### config.mk
export PLATFORM = asap7
export DESIGN_NAME = gray_counter
export DESIGN_NICKNAME = d
export VERILOG_FILES = /design/src/rtl/gray_pkg.sv /design/src/rtl/PrefixXor.sv /design/src/rtl/gray_counter.sv
export SDC_FILE = /design/constraint.sdc
export NUM_CORES = 1
export LEC_CHECK = 0
export ABC_AREA = 0
export BUFFER_PORTS_ARGS = -buffer_cell BUFx2_ASAP7_75t_R
export CORE_ASPECT_RATIO = 1.1
export CORE_MARGIN = 0.5
export CORE_UTILIZATION = 35
export CORNER = BC
export CTS_BUF_LIST = BUFx2_ASAP7_75t_R
export CTS_CLUSTER_DIAMETER = 25
export DETAILED_ROUTE_END_ITERATION = 8
export PLACE_DENSITY = 0.55
export SLEW_MARGIN = 20
export SYNTH_ARGS = -nofsm -noshare
export SYNTH_HDL_FRONTEND = slang
export SYNTH_SLANG_ARGS = --single-unit
### constraint.sdc
# times in ps, capacitances in fF
create_clock -name clk_i -period 290 [get_ports clk_i]
set_clock_uncertainty 20 [all_clocks]
set_input_delay 43.5 -clock clk_i [delete_from_list [all_inputs] [get_ports clk_i]]
set_output_delay 43.5 -clock clk_i [all_outputs]
set_load 3 [all_outputs]
### src/rtl/gray_pkg.sv
// Shared definitions for the Gray-code counter: speed selector constants
// and the binary-to-Gray mapping used to build the registered Gray output.
package gray_pkg;

    localparam int GRAY_SERIAL = 0;
    localparam int GRAY_MEDIUM = 1;
    localparam int GRAY_FAST   = 2;
    localparam int GRAY_MAX_W  = 32;

    // Callers zero-extend narrower words; the top bit then maps to itself.
    function automatic logic [GRAY_MAX_W-1:0] bin2gray(input logic [GRAY_MAX_W-1:0] b);
        return b ^ (b >> 1);
    endfunction

endpackage

### src/rtl/PrefixXor.sv
// Inclusive prefix XOR: PO[i] = PI[0] ^ ... ^ PI[i], with the network
// topology (serial, Brent-Kung, Sklansky) chosen by speed.
module PrefixXor
    import gray_pkg::*;
#(
    parameter int width = 8,
    parameter int speed = GRAY_SERIAL
) (
    input  logic [width-1:0] PI,
    output logic [width-1:0] PO
);

    // Combinational prefix network; each level only reads nodes it does not write.
    always_comb begin
        logic [width-1:0] p;
        p = PI;
        case (speed)
            GRAY_MEDIUM: begin
                for (int l = 0; l < 5; l++) begin
                    for (int i = 0; i < width; i++) begin
                        if (((i + 1) % (2 << l)) == 0) begin
                            p[i] = p[i] ^ p[i - (1 << l)];
                        end else begin
                            p[i] = p[i];
                        end
                    end
                end
                for (int l = 4; l >= 0; l--) begin
                    for (int i = 0; i < width; i++) begin
                        if ((((i + 1) % (2 << l)) == (1 << l)) && ((i + 1) > (1 << l))) begin
                            p[i] = p[i] ^ p[i - (1 << l)];
                        end else begin
                            p[i] = p[i];
                        end
                    end
                end
            end
            GRAY_FAST: begin
                for (int l = 0; l < 5; l++) begin
                    for (int i = 0; i < width; i++) begin
                        if (((i >> l) & 1) == 1) begin
                            p[i] = p[i] ^ p[((i >> l) << l) - 1];
                        end else begin
                            p[i] = p[i];
                        end
                    end
                end
            end
            default: begin
                for (int i = 1; i < width; i++) begin
                    p[i] = p[i] ^ p[i-1];
                end
            end
        endcase
        PO = p;
    end

endmodule

### src/rtl/gray_counter.sv
// Up/down counter holding binary state, with registered binary and Gray
// outputs plus a one-cycle wrap pulse; Gray load goes through PrefixXor.
module gray_counter
    import gray_pkg::*;
#(
    parameter int width = 8,
    parameter int speed = GRAY_SERIAL
) (
    input  logic             clk_i,
    input  logic             rst_ni,
    input  logic             clr_i,
    input  logic             load_i,
    input  logic [width-1:0] ld_gray_i,
    input  logic             en_i,
    input  logic             down_i,
    output logic [width-1:0] gray_o,
    output logic [width-1:0] bin_o,
    output logic             wrap_o
);

    localparam logic [width-1:0] ZERO     = {width{1'b0}};
    localparam logic [width-1:0] ALL_ONES = {width{1'b1}};
    localparam logic [width-1:0] ONE      = {{(width-1){1'b0}}, 1'b1};

    logic [width-1:0] ld_rev_s;
    logic [width-1:0] ld_pref_s;
    logic [width-1:0] ld_bin_s;
    logic [width-1:0] b_q, b_d;
    logic [width-1:0] gray_q, gray_d;
    logic             wrap_q, wrap_d;

    // Reverse the load word so the prefix accumulates from the MSB down.
    always_comb begin
        ld_rev_s = ZERO;
        ld_bin_s = ZERO;
        for (int i = 0; i < width; i++) begin
            ld_rev_s[i]           = ld_gray_i[width-1-i];
            ld_bin_s[width-1-i]   = ld_pref_s[i];
        end
    end

    PrefixXor #(
        .width (width),
        .speed (speed)
    ) u_g2b (
        .PI (ld_rev_s),
        .PO (ld_pref_s)
    );

    // Next-state: clear over load over count over hold.
    always_comb begin
        b_d    = b_q;
        wrap_d = 1'b0;
        if (clr_i) begin
            b_d    = ZERO;
            wrap_d = 1'b0;
        end else if (load_i) begin
            b_d    = ld_bin_s;
            wrap_d = 1'b0;
        end else if (en_i) begin
            if (!down_i) begin
                b_d    = b_q + ONE;
                wrap_d = (b_q == ALL_ONES);
            end else begin
                b_d    = b_q - ONE;
                wrap_d = (b_q == ZERO);
            end
        end else begin
            b_d    = b_q;
            wrap_d = 1'b0;
        end
        gray_d = width'(bin2gray(GRAY_MAX_W'(b_d)));
    end

    // Gray is registered from the next binary value so gray_o is a bare flop.
    always_ff @(posedge clk_i or negedge rst_ni) begin
        if (!rst_ni) begin
            b_q    <= ZERO;
            gray_q <= ZERO;
            wrap_q <= 1'b0;
        end else begin
            b_q    <= b_d;
            gray_q <= gray_d;
            wrap_q <= wrap_d;
        end
    end

    assign bin_o  = b_q;
    assign gray_o = gray_q;
    assign wrap_o = wrap_q;

endmodule

==> impl_metrics.env <==
export IMPL_wl_per_cell_um=1.36
export IMPL_drv_slew=0
export IMPL_fin_nets=193
export IMPL_final_layout_size_suffix_gt1_share_pct=39.8
export IMPL_end_kind="flip-flop"
export IMPL_grt_pass1_vias=1152
export IMPL_clockBufferDepth=2
export IMPL_top_layer_used="M5"
export IMPL_p_leak_nw=11.2
export IMPL_synth_seq_area_share_pct=34.2
export IMPL_synth_adder_area_share_pct=1.15
export IMPL_power_density_nw_per_um2=12500
export IMPL_vdd_ir_drop_max_v=0.00177
export IMPL_synth_area_per_cell_um2=0.133
export IMPL_post_route_min_period_ps=237
export IMPL_diodes=0
export IMPL_worstMarginPinSlew_ps=61.8
export IMPL_port_buffers=30
export IMPL_synthSimpleGateAreaFrac_pct=23.7
export IMPL_hp_class="primary input to flip-flop"
export IMPL_hpwlAfterDp_um=273
export IMPL_ys_warn_count=1
export IMPL_die_area_um2=65.9
export IMPL_synth_comb_area_leader="simple AND/OR/NAND/NOR gates"
export IMPL_timing_final_crit_share_pct=81.9
export IMPL_final_setup_tns_ps=0
export IMPL_finalPower_uw=275
export IMPL_rows=27
export IMPL_rsz0062_at_grt="no"
export IMPL_arrival_ps=235
export IMPL_firstDrtPassIters=2
export IMPL_crit_required_ps=288
export IMPL_syn_to_final_growth_pct=24.2
export IMPL_grt_first_pass_wirelength_um=506
export IMPL_clkTransAtPathRegs_ps=18
export IMPL_clockRootBuffer="BUFx2"
export IMPL_cts_tree="done"
export IMPL_synth_top_flop_cell="DFFASRHQNx1"
export IMPL_critPathKind="flip-flop to flip-flop"
export IMPL_io_pins=31
export IMPL_wl_m3_um=162
export IMPL_wl_m4_um=18
export IMPL_maxCapViolCount=0
export IMPL_crit_slowest_cell="DFFASRHQNx1"
export IMPL_worst_path_max_fanout=6
export IMPL_synthesis_area_um2=17.7
export IMPL_fmax_ghz=4.21
export IMPL_grt_start_max_net_pins=17
export IMPL_cts_sinks=16
export IMPL_setup_viol=0
export IMPL_coreArea_um2=48.8
export IMPL_htreeDepth=1
export IMPL_final_hold_viol_count=0
export IMPL_gp_congestion=0.498
export IMPL_synthArstFlopShare_pct=100
export IMPL_synth_xor_area_share_pct=14.5
export IMPL_outcome="completed"
export IMPL_synth_cells=133
export IMPL_die_h_um=8.47
export IMPL_drc=0
export IMPL_via_count=1252
export IMPL_fillers=273
export IMPL_final_cell_mix="BUFx2 (34), INVx1 (22), DFFASRHQNx1 (16), TIEHIx1 (16)"
export IMPL_wl_m2_um=119
export IMPL_grt_ovfl_total=0
export IMPL_totalWireLength_um=312
export IMPL_clk_latency_ps=31
export IMPL_slew_headroom_pct=80.7
export IMPL_synth_compound_gate_area_share_pct=17.1
export IMPL_start_util_pct=36.4
export IMPL_ys_types=29
export IMPL_worstSetupStartpointType="flip-flop"
export IMPL_cts_resized=0
export IMPL_die_x_um=7.79
export IMPL_ys_ff_latch=16
export IMPL_fin_hold_ws_ps=6.20
export IMPL_grtUsageTotal_pct=6.27
export IMPL_critical_path_cell_chain="BUFx3, OR4x1, NOR2x1, OA21x2, XNOR2x2, AO21x1, XOR2x2"
export IMPL_cts_buffers=3
export IMPL_cpPeakStageDelay_ps=53
export IMPL_layout_cells_most_common="BUFx2"
export IMPL_viasPerCell=5.44
export IMPL_drt_iter0_markers=16
export IMPL_antenna_left=0
## through the flow
step                cells  cell area (µm²)  worst slack [ps]  util (%)
floorplan             148             18.4              30.8         -
global placement      226             21.7              33.9      44.5
detailed placement    226             21.7              30.8      44.5
CTS                   230             22.0              53.0      45.1
global route          230             22.0              47.7      45.1
finish                230             22.0              52.5      45.1
## power breakdown
| group | internal (mW) | total [mW] | switching (mW) |
|---|---|---|---|
| logic | 0.0733 | 0.146 | 0.0729 |
| clock network | 0.0141 | 0.0369 | 0.0228 |
| registers | 0.0801 | 0.0921 | 0.0120 |
| total | 0.167 | 0.275 | 0.108 |
## metal layers
metal / GRT usage (%) / vias to the layer above
M1: - / 508
M2: 13.6 / 671
M3: 13.0 / 59
M4: 0.849 / 14
M5: 3.02 / 0
M6: 0 / 0
M7: 0 / -
## logic make-up (layout without fill, tap and decap cells)
logic type,Yosys count,count (layout)
AO/OA/AOI/OAI,27,27
XOR/XNOR,16,16
adder cells (fa/ha/maj),1,1
buffers and inverters,31,59
flip-flops,16,16
other,1,16
AND/OR/NAND/NOR,41,41
## worst max-delay path, delay by kind of cell, from the launching register on
kind	cells	cell delay (ps)
AOI/OAI and AO/OA	2	35
xor gates and xnor gates	2	49
buffers and inverters	1	24
DFF	1	53
and+or+nand+nor	2	41
## layout make-up
type / count / area (µm²) / area share, %
clock buffers: 3 / 0.219 / 0.993
flip-flops and latches: 16 / 6.07 / 27.5
well taps: 54 / 1.57 / 7.15
tie cells: 16 / 0.700 / 3.18
inverters: 23 / 1.02 / 4.63
repair buffers: 33 / 2.43 / 11.1
multi-input cells: 85 / 10.0 / 45.5
## flip-flops by register name (all words and copies together) (netlist names)
register and flops:
wrap_o 1, gray_o 7, bin_o 8
## cell usage after synthesis (all sizes together) (4+ instances only)
cell	instances	share of area, %
INV	23	5.8
DFFASRHQN	16	34
AO21	9	4.5
BUF	8	3.4
XNOR2	8	7.3
XOR2	8	7.2
AND4	7	4.0
AND2	6	3.0
AND3	6	3.0
OA21	5	2.9
OR4	5	2.9
NAND2	4	2.0
NOR2	4	2.0
OA211	4	2.6
## repair_timing
| action | in CTS | in global routing |
|---|---|---|
| hold endpoints to repair | 16 | 0 |
| hold buffers | 1 | 0 |
| setup buffers | 0 | 0 |
## worst paths after layout
path                                    start             endpoint  slack [ps]  cells after the start
hold / removal                          clr_i   bin_o[4]$_DFF_PN0_           6                      2
max in group asynchronous              rst_ni   bin_o[5]$_DFF_PN0_         231                      2
setup / recovery           bin_o[0]$_DFF_PN0_  gray_o[6]$_DFF_PN0_          53                      7
setup reg to reg           bin_o[0]$_DFF_PN0_  gray_o[6]$_DFF_PN0_          53                      7
min in group asynchronous              rst_ni   bin_o[0]$_DFF_PN0_           8                      2
hold reg to reg            bin_o[7]$_DFF_PN0_     wrap_o$_DFF_PN0_          50                      2
No activity file was read; power rests on OpenSTA's default activity.
